==> src/rtl/spare_chain_loader.sv <==
// Bit-serial loader for the spare-logic tile configuration chain.
// Shifts a captured image out MSB first, then strobes a chain-wide load; also runs a chain clear.
//
// state | meaning
// ------+--------------------------------------------------------------
// IDLE  | waiting; clear (priority) or req accepted here only
// SHIFT | clocking image out, 2*CLK_DIV cycles per bit
// LOAD  | serial_load high for CLK_DIV cycles, serial_clock low
// CLEAR | serial_resetn low for CLK_DIV cycles
// DONE  | one-cycle done pulse, busy still high
module spare_chain_loader #(
  parameter int NUM_BLOCKS = 4,
  parameter int WORD_W     = 16,
  parameter int CLK_DIV    = 2
) (
  input  logic                         clk,
  input  logic                         resetn,
  input  logic                         req,
  input  logic                         clear,
  input  logic [NUM_BLOCKS*WORD_W-1:0] cfg_data,
  output logic                         busy,
  output logic                         done,
  output logic                         serial_clock,
  output logic                         serial_data,
  output logic                         serial_load,
  output logic                         serial_resetn
);

  localparam int TOTAL = NUM_BLOCKS * WORD_W;
  localparam int DIV_W = $clog2(CLK_DIV + 1);
  localparam int BIT_W = $clog2(TOTAL + 1);
  localparam logic [DIV_W-1:0] DIV_LAST = DIV_W'(CLK_DIV - 1);
  localparam logic [BIT_W-1:0] BIT_LAST = BIT_W'(TOTAL - 1);

  typedef enum logic [2:0] {
    ST_IDLE  = 3'd0,
    ST_SHIFT = 3'd1,
    ST_LOAD  = 3'd2,
    ST_CLEAR = 3'd3,
    ST_DONE  = 3'd4
  } state_t;

  state_t             state_q, state_d;
  logic [DIV_W-1:0]   div_q, div_d;
  logic [BIT_W-1:0]   bit_q, bit_d;
  logic               phase_q, phase_d;
  logic [TOTAL-1:0]   sreg_q, sreg_d;

  logic busy_q, busy_d;
  logic done_q, done_d;
  logic sclk_q, sclk_d;
  logic sdata_q, sdata_d;
  logic sload_q, sload_d;
  logic srstn_q, srstn_d;

  logic div_last;

  always_ff @(posedge clk or negedge resetn) begin
    if (!resetn) begin
      state_q <= ST_IDLE;
      div_q   <= '0;
      bit_q   <= '0;
      phase_q <= 1'b0;
      sreg_q  <= '0;
      busy_q  <= 1'b0;
      done_q  <= 1'b0;
      sclk_q  <= 1'b0;
      sdata_q <= 1'b0;
      sload_q <= 1'b0;
      srstn_q <= 1'b0;
    end else begin
      state_q <= state_d;
      div_q   <= div_d;
      bit_q   <= bit_d;
      phase_q <= phase_d;
      sreg_q  <= sreg_d;
      busy_q  <= busy_d;
      done_q  <= done_d;
      sclk_q  <= sclk_d;
      sdata_q <= sdata_d;
      sload_q <= sload_d;
      srstn_q <= srstn_d;
    end
  end

  always_comb begin
    state_d  = state_q;
    div_d    = div_q;
    bit_d    = bit_q;
    phase_d  = phase_q;
    sreg_d   = sreg_q;
    div_last = (div_q == DIV_LAST);

    case (state_q)
      ST_IDLE: begin
        div_d   = '0;
        bit_d   = '0;
        phase_d = 1'b0;
        if (clear) begin
          state_d = ST_CLEAR;
        end else if (req) begin
          state_d = ST_SHIFT;
          sreg_d  = cfg_data;
        end
      end
      ST_SHIFT: begin
        if (div_last) begin
          div_d = '0;
          if (!phase_q) begin
            phase_d = 1'b1;
          end else begin
            // End of the high phase: advance to the next bit.
            phase_d = 1'b0;
            sreg_d  = {sreg_q[TOTAL-2:0], 1'b0};
            bit_d   = bit_q + BIT_W'(1);
            if (bit_q == BIT_LAST) begin
              state_d = ST_LOAD;
            end
          end
        end else begin
          div_d = div_q + DIV_W'(1);
        end
      end
      ST_LOAD, ST_CLEAR: begin
        if (div_last) begin
          div_d   = '0;
          state_d = ST_DONE;
        end else begin
          div_d = div_q + DIV_W'(1);
        end
      end
      ST_DONE: begin
        state_d = ST_IDLE;
        sreg_d  = '0;
        bit_d   = '0;
      end
      default: begin
        state_d = ST_IDLE;
      end
    endcase

    // Outputs are derived from the next state so the flops line up with state_q.
    busy_d  = (state_d != ST_IDLE);
    done_d  = (state_d == ST_DONE);
    sclk_d  = (state_d == ST_SHIFT) && phase_d;
    sdata_d = (state_d == ST_SHIFT) && sreg_d[TOTAL-1];
    sload_d = (state_d == ST_LOAD);
    srstn_d = (state_d != ST_CLEAR);
  end

  assign busy          = busy_q;
  assign done          = done_q;
  assign serial_clock  = sclk_q;
  assign serial_data   = sdata_q;
  assign serial_load   = sload_q;
  assign serial_resetn = srstn_q;

endmodule
==> config.mk <==
export PLATFORM = ihp-sg13g2
export DESIGN_NAME = spare_chain_loader
export DESIGN_NICKNAME = d
export VERILOG_FILES = /design/src/rtl/spare_chain_loader.sv
export SDC_FILE = /design/constraint.sdc
export NUM_CORES = 1
export LEC_CHECK = 0
export BUFFER_PORTS_ARGS = -buffer_cell sg13g2_buf_2
export CORE_MARGIN = 24
export CORE_UTILIZATION = 25
export DETAILED_ROUTE_END_ITERATION = 16
export PLACE_DENSITY = 0.43
export REMOVE_ABC_BUFFERS = 1
export SETUP_SLACK_MARGIN = 0.1
export SYNTH_ARGS = -nofsm -noshare
export SYNTH_HDL_FRONTEND = slang
export SYNTH_SLANG_ARGS = --single-unit
==> constraint.sdc <==
create_clock -name clk -period 1 [get_ports clk]
set_input_delay 0.05 -clock clk [delete_from_list [all_inputs] [get_ports clk]]
set_output_delay 0.05 -clock clk [all_outputs]
set_load 0.02 [all_outputs]
### Yosys cells after proc, flatten, opt, wreduce, memory -nomap -nowiden

Cells that the tools add are included.
W data, S select, Z words.

* bits in registers: 83
* bits in latches: 0
* bits in writable memories: 0
* ROM bits: 0
* output and inout bits: 6
* logic and storage cells: 60
* memories: 0

* add/subtract/negate cells: 2
* multiply operators: 0
* divide/modulo/power cells: 0
* magnitude comparators: 0
* equality and inequality tests: 14
* shift operators: 0
* multiplexer cells: 20
* bitwise logic cells: 0
* reductions and logical operators: 12

Operator list (number)
* $mux W64: 4
* $pmux W64 S3: 1
* $mux W3: 6
* $mux W7: 2
* $pmux W7 S2: 1
* $eq A3 B2 Y1 const B: 3
* $pmux W3 S3: 1
* $ne A2 B2 Y1 const B: 4
* $add A7 B1 Y7 const B: 1
* $eq A7 B6 Y1 const B: 1
* $eq A3 B1 Y1 const B: 2
* $eq A3 B3 Y1 const B: 2
* $reduce_bool A3 Y1: 2
* $reduce_and A5 Y1: 1
* $pmux W2 S2: 1
* $reduce_bool A2 Y1: 2
* $reduce_or A2 Y1: 2
* $logic_not A3 Y1: 1
* $ne A3 B2 Y1 const B: 1
* $reduce_and A3 Y1: 1
* $reduce_or A3 Y1: 1
* $add A2 B1 Y2 const B: 1
* $eq A2 B1 Y1 const B: 1
* $logic_and A1 B1 Y1: 2
* other kinds (3): 4

### Depth between registers and ports, before layout

Gate-level depths: netlist of run 1.

* depth in word-level cells: 7
* depth in mapped cells: 8

### Least setup slack after synthesis of run 1

OpenSTA, ideal clock, no wires.

* path kind: register to register
* start: reg, netlist name done
* end: reg sreg_q[46]
* data arrival time: 0.969 ns
* data required time: 0.872 ns
* setup slack: -0.097 ns
* cell stages (with the launch flop): 9
* period minus slack after synthesis: 1.097 ns
* path through: dfrbpq_1 -> buf_4 -> nor2_2 -> nand2_2 -> nor2_2 -> buf_4 -> buf_4 -> a22oi_1 -> o21ai_1

RTL lines
* end signal: assignment: line 76 `sreg_q <= sreg_d;`
* end: declaration: line 47 `logic [TOTAL-1:0] sreg_q, sreg_d;`

### Worst setup path in the final report of run 1

* start: reg div_q[1]
* end: reg busy_q (netlist: busy)

* cells in the longest elaborated chain, start to end: 4
* elaborated cells between the ends (all ways): 5
* those cells by class: eq/ne (1); mux (3); reduce/logical (1)

Ends and longest elaborated chain
* start: declaration: line 44 `logic [DIV_W-1:0] div_q, div_d;`
* start signal: assignment: line 73 `div_q <= div_d;`
* $eq A2 B1 Y1 (*): line 92 `div_last = (div_q == DIV_LAST);`
* $mux W3 (on tied branches): line 125, 107
* $pmux W3 S3 (*): line 94 `case (state_q)`
* named net state_d[0]: line 43 `state_t state_q, state_d;`
* $reduce_bool A3 Y1 (*): line 143 `busy_d = (state_d != ST_IDLE);`
* named net busy_d: line 49 `logic busy_q, busy_d;`
* end signal: assignment: line 77 `busy_q <= busy_d;`
* end: declaration: line 49

The timed path passes the listed nets; every way through them passes the cells marked *.
A chain may end at the register's enable or synchronous reset.

==> impl_metrics.csv, run 1 <==
group,metric,value,unit
synthesis,synth_top_area_cell,"dfrbpq_1",
sta,max_freq,924,MHz
setup_path,path_cells,"nand3b_1 -> buf_2 -> buf_8 -> or2_1 -> o21ai_1 -> nand2_1 -> or3_1",
global_routing,grt_pass1_wl,23900,µm
synthesis,syn_area,0.00652,mm²
setup_path,required,1.18,ns
synthesis,synthTopCellsByArea,"dfrbpq_1, o21ai_1, a22oi_1",
outcome,outcome,"complete, but fails checks",
outcome,violations,"fanout limit, setup timing",
sta,grt_setup_unrepaired,"true",
sta,hold_viol_final,0,
cts,path_clk_slew,0.03,ns
sta,slew_headroom,90.8,%
setup_path,cpMaxStageDelayCell,"dfrbpq_1",
cts,htree_levels,4,
pwr,peakVddDrop,10900,µV
pwr,p_sw,1.21,mW
synthesis,yosys-top-cells-count,"dfrbpq_1, o21ai_1, inv_1",
pwr,intPower,6.75,mW
drt,drt-initial-drc-count,167,
placed_design,port_buffers,73,
sta,setup_violations,68,
synthesis,yosysWarnings,1,
drt,firstDrtPassIters,4,
finish,post-route-util,40.7,%
drt,wl,15000,µm
min_path,worstHoldStart,"cfg_data[63]",
die,die_w,210,µm
global_routing,grt_pass1_vias,3760,
finish,diodes,0,
drt,ant_nets,0,
placed_design,dpl.hpwl,11000,µm
die,die-area,0.0439,mm²
placed_design,place.gp.congestion,0.503,
setup_path,r2r_start,"div_q[1]",
setup_path,arrival,1.27,ns
synthesis,synth_top_area_share,61.6,%
setup_path,slowest_delay,0.17,ns
global_routing,grt_util_all_layers,4.69,%
synthesis,ys_seq_area_share,61.6,%
die,die_h,210,µm
sta,finClkSkew,0.00459,ns
sta,drv_fanout,1,
drt,vias,3387,
setup_path,crit_path_start,"div_q[1]",
drt,drcViolationCount,0,
global_routing,overflow,0,
synthesis,yosysMostFrequentCell,"dfrbpq_1",
die,rows,42,
sta,slew_violations,0,
setup_path,critPathBufInv,2,
global_routing,grt_max_degree,17,
sta,period_minus_slack,1.08,ns
pwr,seqPwrFrac,51.5,%
sta,worst-slew-pin-transition,0.231,ns
synthesis,synth_cells,365,
cts,clk_latency,0.30,ns
finish,area_growth,59.7,%
setup_path,end_kind,"flop",
setup_path,critPathKind,"flop to flop",
synthesis,synth-seq-cells,82,
placed_design,pre_cts_ws,-0.211,ns
die,taps,0,
drt,vias_per_cell,5.56,
min_path,hold_path_class,"primary input to flop",
cts,cts_sinks,82,
synthesis,synth_cell_types,28,
pwr,clkPwrFrac,44.6,%
pwr,p_comb_share,3.9,%
die,core,0.0256,mm²
die,ioPinCount,74,
cts,cts_root_buf,"buf_8",
pwr,p_leak,1050,nW
cts,numCtsBuffers,17,
sta,finalCritPeriodShare,108,%
setup_path,worstSetupStartpointType,"flop",
pwr,swShare,15.2,%
finish,fillers,1579,
setup_path,critPathMaxFanout,3,
cts,clk_path_buf_depth,2,
setup_path,crit_family,"simple AND/OR/NAND/NOR gates",
synthesis,syn_avg_cell_area,17.9,µm²
sta,setup_tns,-1.16,ns
pwr,power.density,764,mW/mm²
finish,drive_above_1_share,25.3,%
sta,setup_ws,-0.0823,ns
synthesis,ys.flop_type,"dfrbpq_1",
finish,final_nets,665,
drt,avgRoutedWirePerCell,24.7,µm
job,cap_viol_max_count,0,
die,floorplan.initialDensity,25.5,%
cts,cts_tree,"built",
global_routing,antenna_found_initial,0,
==> final timing paths <==
kind	slack [ns]	cells after the start	to
setup / recovery	-0.08	7	busy
hold / removal	0.03	3	serial_data
setup reg to reg	-0.08	7	busy
hold reg to reg	0.30	2	sreg_q[38]
max in group asynchronous	0.25	4	sreg_q[1]
min in group asynchronous	0.36	2	serial_clock
==> routing by layer <==
metal,up-vias,wire [µm],GRT usage [%]
Metal1,1817,-,-
Metal2,1538,7950,10.9
Metal3,32,6950,8.14
Metal4,0,119,0
Metal5,-,0,0
==> sequential cells by signal (all words and copies together) (netlist names) <==
| register | count |
|---|---|
| phase_q | 1 |
| serial_clock | 1 |
| done | 1 |
| state_q | 2 |
| sreg_q | 64 |
| bit_q | 7 |
| serial_load | 1 |
| div_q | 2 |
| busy | 1 |
| serial_resetn | 1 |
| serial_data | 1 |
==> cell type report <==
| class | count | area [µm²] | area share, % |
|---|---|---|---|
| Timing Repair Buffer | 237 | 3280 | 31.5 |
| Sequential cell | 82 | 4020 | 38.6 |
| Inverter | 65 | 354 | 3.40 |
| Multi-Input combinational cell | 194 | 1940 | 18.6 |
| Clock buffer | 17 | 749 | 7.19 |
| Clock inverter | 14 | 76.2 | 0.731 |
==> power by group through the flow <==
| stage | Combinational (mW) | Clock [mW] | Sequential [mW] |
|---|---|---|---|
| after CTS | 0.320 | 3.63 | 4.10 |
| after detailed placement | 0.165 | 0 | 4.13 |
| after floorplan | 0.00169 | 0 | 4.13 |
| final | 0.314 | 3.55 | 4.10 |
| after global placement | 0.165 | 0 | 4.13 |
| after global routing | 0.340 | 3.74 | 4.09 |
==> worst register-to-register path: stages, from the launching register on <==
cell	delay (ns)
dfrbpq_1	0.17
nand3b_1	0.13
buf_2	0.13
buf_8	0.08
or2_1	0.10
o21ai_1	0.12
nand2_1	0.09
or3_1	0.15
==> cell families (layout without fill, tap and decap cells) <==
group	count (synthesis)	in the layout	share of synthesized area, %
xor gates and xnor gates	1	1	0.223
muxes	2	2	0.557
buffers and inverters	89	333	9.10
DFF	82	82	61.6
AOI/OAI and AO/OA	149	149	22.7
and+or+nand+nor	42	42	5.79
==> placed cells by master (no fill, tap or decap), types with 3 or more instances in the layout <==
master         Yosys  routed
nand2b_1           4       4
o21ai_1           78      78
a22oi_1           64      64
a21oi_1            3       3
a21o_1             3       3
buf_4              5       3
buf_8              1      29
buf_16             0      25
dfrbpq_1          82      79
nand2_2            2       3
nand3_1            3       3
nand2_1            7       6
dlygate4sd3_1      0      64
inv_1             65      79
buf_2              7      86
nor2_1            10      10
dfrbpq_2           0       3
buf_1             11      47
==> stage by stage <==
step	cell area, µm²	hold slack (ns)	total power [mW]	std cells
floorplan	6280	0.146	4.13	341
finish	10400	0.0348	7.96	609
global placement	7970	0.215	4.29	495
CTS	10300	0.0137	8.04	606
global route	10400	0.0388	8.18	609
detailed placement	7970	0.229	4.30	496
==> what timing repair did <==
| action | CTS | global route |
|---|---|---|
| setup buffers | 15 | 3 |
| setup endpoints to repair | 77 | 78 |
| hold buffers | 64 | 0 |
| gates resized for setup | 33 | 9 |
| endpoints found under the hold margin | 66 | 0 |
| pin swaps | 60 | 11 |
Note: power is estimated with default switching activity, not from simulation.
==> run 2, diff against run 1 <==
BUFFER_PORTS_ARGS = default   (was -buffer_cell sg13g2_buf_2)
DONT_BUFFER_PORTS = 1   (was default)
PLACE_DENSITY = 0.4   (was 0.43)
==> run 2 against run 1 <==
The run ends with hold timing, fanout limit, setup timing unresolved. Global-route usage down 0.13 points. Clock skew down 0.0024 ns. Critical path depth unchanged. Maximum frequency up 3.1%. Register-to-register slack better by 0.03 ns. Power down 1.6%. Routed wire length down 2.9%. Critical endpoint is now bit_q[5]. Via count down 8.6%. Sequential share of layout area up 2.7 points. Clock power about the same.
==> impl_metrics.csv, run 2 (synthesis results as in run 1) <==
group,metric,value,unit
cts,path_clk_slew,0.03,ns
setup_path,reg2reg_depth,7,
finish,reg.largest.list,"sreg_q x64, bit_q x7",
cts,clk_latency,0.30,ns
finish,final_nets,583,
sta,hold_viol_final,82,
drt,firstDrtPassIters,4,
cts,clk_path_buf_depth,2,
drt,drt-initial-drc-count,100,
sta,grt_setup_unrepaired,"true",
cts,cts_tree,"built",
finish,max_flop_register,"sreg_q",
sta,setup_violations,61,
placed_design,dpl.hpwl,10200,µm
drt,wl,14600,µm
sta,period_minus_slack,1.05,ns
drt,vias,3097,
drt,wl_metal2,7490,µm
sta,worst-slew-pin-transition,0.181,ns
finish,mostFrequentLayoutCells,"dfrbpq_1, inv_1, o21ai_1",
placed_design,pre_cts_ws,-0.284,ns
sta,finalCritPeriodShare,105,%
die,die_w,210,µm
global_routing,grt_pass1_vias,3435,
die,die_h,210,µm
global_routing,antenna_found_initial,0,
placed_design,place.gp.congestion,0.502,
drt,wl_metal4,76,µm
global_routing,grt_pass1_wl,22700,µm
sta,slew_violations,0,
setup_path,worstSetupStartpointType,"flop",
cts,numCtsBuffers,17,
finish,regArea,0.00402,mm²
setup_path,r2r_start,"div_q[1]",
sta,slew_headroom,92.8,%
cts,cts_root_buf,"buf_8",
setup_path,critPathMaxFanout,8,
setup_path,timing.rr.end,"bit_q[5]",
setup_path,r2r_slack,-0.05,ns
finish,fillers,1578,
finish,area_growth,49.4,%
sta,max_freq,953,MHz
setup_path,critPathKind,"flop to flop",
cts,cts_sinks,82,
die,die-area,0.0439,mm²
drt,ant_nets,0,
setup_path,end_kind,"flop",
outcome,violations,"hold timing, fanout limit, setup timing",
sta,finClkSkew,0.00220,ns
drt,drcViolationCount,0,
global_routing,grt_util_all_layers,4.55,%
pwr,p_leak,1090,nW
die,rows,42,
sta,drv_fanout,1,
finish,drive_above_1_share,14.8,%
setup_path,required,1.17,ns
finish,largest_register_ff_count,64,
drt,vias_per_cell,5.88,
setup_path,arrival,1.22,ns
placed_design,port_buffers,0,
die,taps,0,
pwr,power.density,804,mW/mm²
outcome,outcome,"complete, but fails checks",
finish,diodes,0,
finish,multi_input_area,0.00195,mm²
cts,htree_levels,4,
sta,hold_slack,-0.138,ns
die,ioPinCount,74,
pwr,peakVddDrop,5600,µV
sta,setup_ws,-0.0497,ns
min_path,hold_path_class,"primary input to async pin",
job,cap_viol_max_count,0,
die,core,0.0256,mm²
drt,dr_wl_metal3,7010,µm
finish,final_common_cell,"dfrbpq_1",
finish,post-route-util,38.1,%
global_routing,grt_max_degree,83,
drt,avgRoutedWirePerCell,27.7,µm
global_routing,overflow,0,
die,floorplan.initialDensity,25.5,%
run 2: cell count changes in the layout (fill, tap and decap cells not counted), sizes merged:
cell,delta
buf,-82
run 2: per-layer routing:
metal   GRT usage (%)  up-vias  share of wire (%)
Metal1              -     1648                  -
Metal3           8.14       17                 48
Metal5              0        -                  0
Metal4              0        0               0.52
Metal2           10.3     1432                 51
run 2: critical path, stage by stage (launching register included):
cell	delay (ns)
dfrbpq_1	0.17
nand3b_1	0.13
buf_2	0.12
nor2_2	0.11
buf_8	0.13
buf_2	0.09
nand3_1	0.07
o21ai_1	0.09
run 2: power breakdown:
group          internal, mW  switching [mW]
sequential             4.10               0
combinational         0.135          0.0278
clock                  2.43            1.14
total                  6.67            1.17
run 2: layout make-up:
type                            count  share of cell area, %
Sequential cell                    82                   41.3
Timing Repair Buffer              155                   26.7
Multi-Input combinational cell    194                   20.0
Clock buffer                       17                   7.69
Inverter                           65                   3.63
Clock inverter                     14                  0.782
run 2: worst max path at each step:
stage | end | from | cells after the start | slack, ns
2_1_floorplan | serial_data | done | 3 | -2.56
5_1_grt | bit_q[5] | div_q[0] | 7 | -0.14
3_3_place_gp | sreg_q[47] | state_q[1] | 5 | -0.15
6_report | bit_q[5] | div_q[1] | 7 | -0.05
3_5_place_dp | sreg_q[10] | state_q[1] | 6 | -0.28
4_1_cts | bit_q[5] | phase_q | 7 | -0.07
run 2: repair_timing:
item | CTS | global route
hold buffers | 63 | 1
hold endpoints to repair | 147 | 83
gates resized for setup | 39 | 14
pin swaps | 49 | 17
setup endpoints to repair | 77 | 77
setup buffers | 15 | 3
run 2: metrics by stage:
| step | cells | power, mW | hold WS, ns | cell area [µm²] | TNS [ns] |
|---|---|---|---|---|---|
| after floorplan | 341 | 4.13 | 0.146 | 6280 | -155.00 |
| after global placement | 412 | 4.13 | 0.155 | 7140 | -7.10 |
| after detailed placement | 414 | 4.13 | 0.159 | 7150 | -9.62 |
| after CTS | 523 | 7.93 | -0.125 | 9570 | -3.00 |
| after global routing | 527 | 8.07 | -0.148 | 9740 | -8.15 |
| final | 527 | 7.84 | -0.138 | 9740 | -1.01 |
==> run 3, diff against run 2 <==
CTS_BUF_LIST = sg13g2_buf_16   (was default)
HOLD_SLACK_MARGIN = 0.03   (was default)
==> run 3 against run 2 <==
The flow still finishes with violations (hold timing, fanout limit, setup timing). Critical path depth did not move. Via count rose by 0.55%. Cell count fell by 0.19%. Global-route usage barely moved. Clock power rose by 2%. Final area rose by 0.13%. Worst setup slack got worse by 0.0023 ns. Clock skew barely moved. Sequential power barely moved. Routed wire length barely moved. Sequential cell count did not move. Power rose by 0.78%. Critical endpoint unchanged. Largest cell class unchanged. Highest routed layer unchanged.
==> impl_metrics.csv, run 3 (synthesis results as in run 1) <==
group,metric,value,unit
setup_path,end_kind,"flop",
global_routing,grt_pass1_vias,3438,
job,cap_viol_max_count,0,
cts,hold_buffers,64,
die,die_w,210,µm
drt,wl,14600,µm
setup_path,worstSetupStartpointType,"flop",
outcome,violations,"hold timing, fanout limit, setup timing",
global_routing,busiest_layer,"Metal2",
drt,avgRoutedWirePerCell,27.7,µm
sta,hold_viol_final,82,
sta,drv_fanout,1,
sta,setup_violations,60,
global_routing,grt_use_metal4,0,%
finish,largest_register_ff_count,64,
sta,worst-slew-pin-transition,0.179,ns
finish,final_nets,582,
drt,vias_per_cell,5.92,
cts,clk_latency,0.21,ns
setup_path,required,1.09,ns
sta,hold_slack,-0.0567,ns
cts,numCtsBuffers,17,
setup_path,critPathMaxFanout,8,
drt,firstDrtPassIters,4,
sta,slew_headroom,92.9,%
pwr,power.density,809,mW/mm²
finish,area_growth,49.6,%
setup_path,reg2reg_depth,7,
global_routing,use_metal3,7.95,%
drt,ant_nets,0,
drt,drcViolationCount,0,
setup_path,crit_path_start,"div_q[1]",
sta,grt_setup_unrepaired,"true",
finish,mostFrequentLayoutCells,"dfrbpq_1, inv_1, o21ai_1",
cts,cts_tree,"built",
die,core,0.0256,mm²
drt,vias,3114,
finish,reg.largest.list,"sreg_q x64, bit_q x7",
pwr,peakVddDrop,5590,µV
setup_path,r2r_slack,-0.05,ns
sta,setup_tns,-0.992,ns
placed_design,pre_cts_ws,-0.284,ns
global_routing,grt_use_metal2,10.4,%
pwr,p_leak,1080,nW
global_routing,grt_pass1_wl,22700,µm
die,taps,0,
sta,finClkSkew,0.00234,ns
setup_path,critPathKind,"flop to flop",
die,ioPinCount,74,
min_path,hold_path_class,"primary input to async pin",
cts,cts_sinks,82,
outcome,outcome,"complete, but fails checks",
finish,diodes,0,
sta,finalCritPeriodShare,105,%
setup_path,cp-endpoint,"bit_q[5]",
setup_path,arrival,1.14,ns
cts,path_clk_slew,0.03,ns
global_routing,antenna_found_initial,0,
setup_path,timing.rr.end,"bit_q[5]",
global_routing,grt_util_all_layers,4.54,%
cts,htree_levels,4,
sta,period_minus_slack,1.05,ns
global_routing,grt_max_degree,83,
die,rows,42,
cts,clk_path_buf_depth,2,
placed_design,port_buffers,0,
sta,slew_violations,0,
finish,stdcell_area,0.00976,mm²
finish,max_flop_register,"sreg_q",
cts,cts_root_buf,"buf_16",
die,floorplan.initialDensity,25.5,%
finish,fin_cells,526,
finish,final_common_cell,"dfrbpq_1",
sta,setup_ws,-0.0521,ns
drt,drt-initial-drc-count,100,
die,die-area,0.0439,mm²
placed_design,dpl.hpwl,10200,µm
finish,drive_above_1_share,14.6,%
die,die_h,210,µm
placed_design,placed_area,0.00715,mm²
setup_path,r2r_start,"div_q[1]",
sta,max_freq,951,MHz
placed_design,placedCellCount,414,
global_routing,overflow,0,
placed_design,place.gp.congestion,0.502,
## run 3: changes by cell type in the layout (fill, tap and decap cells not counted), sizes merged
cell,before,now
buf,108,107
## run 3: worst max-delay path, cell delays in order (launching register included)
cell and delay [ns]:
dfrbpq_1 0.17, nand3b_1 0.13, buf_2 0.12, nor2_2 0.12
buf_8 0.14, buf_2 0.09, nand3_1 0.07, o21ai_1 0.09
## run 3: layer usage
metal	wire, µm	vias up
Metal5	0	-
Metal4	130	0
Metal3	6990	22
Metal2	7440	1446
Metal1	-	1646
## run 3: power by group
part	internal [mW]	switching, mW
Clock	2.49	1.14
Combinational	0.135	0.0275
Sequential	4.10	0
## run 3: final cells by class
cell class | count | area, µm²
Multi-Input combinational cell | 194 | 1950
Sequential cell | 82 | 4020
Clock buffer | 17 | 771
Timing Repair Buffer | 154 | 2590
Clock inverter | 14 | 76.2
Inverter | 65 | 354
Fill cell | 1579 | 15800
## run 3: metrics by stage
step	hold WS (ns)	utilization (%)	power, mW
6_report	-0.0567	38.1	7.90
5_1_grt	-0.0619	38.1	8.12
4_1_cts	-0.0427	37.5	7.99
3_5_place_dp	0.159	27.9	4.13
3_3_place_gp	0.155	27.9	4.13
2_1_floorplan	0.146	-	4.13
## run 3: how the worst min path moves through the flow
stage                      startpoint           end  slack [ns]  depth (start not counted)
after CTS                      resetn  serial_clock       -0.04                          0
after global placement    cfg_data[0]     sreg_q[0]        0.15                          2
after detailed placement  cfg_data[0]     sreg_q[0]        0.16                          2
after floorplan                resetn      bit_q[0]        0.15                          0
final                          resetn  serial_clock       -0.06                          0
after global routing           resetn  serial_clock       -0.06                          0
## run 3: timing repair
item / 4_1_cts / 5_1_grt
setup endpoints to repair: 77 / 77
gates cloned: 0 / 0
pin swaps: 50 / 16
setup buffers: 15 / 2
endpoints found under the hold margin: 119 / 69
resized for setup: 38 / 14
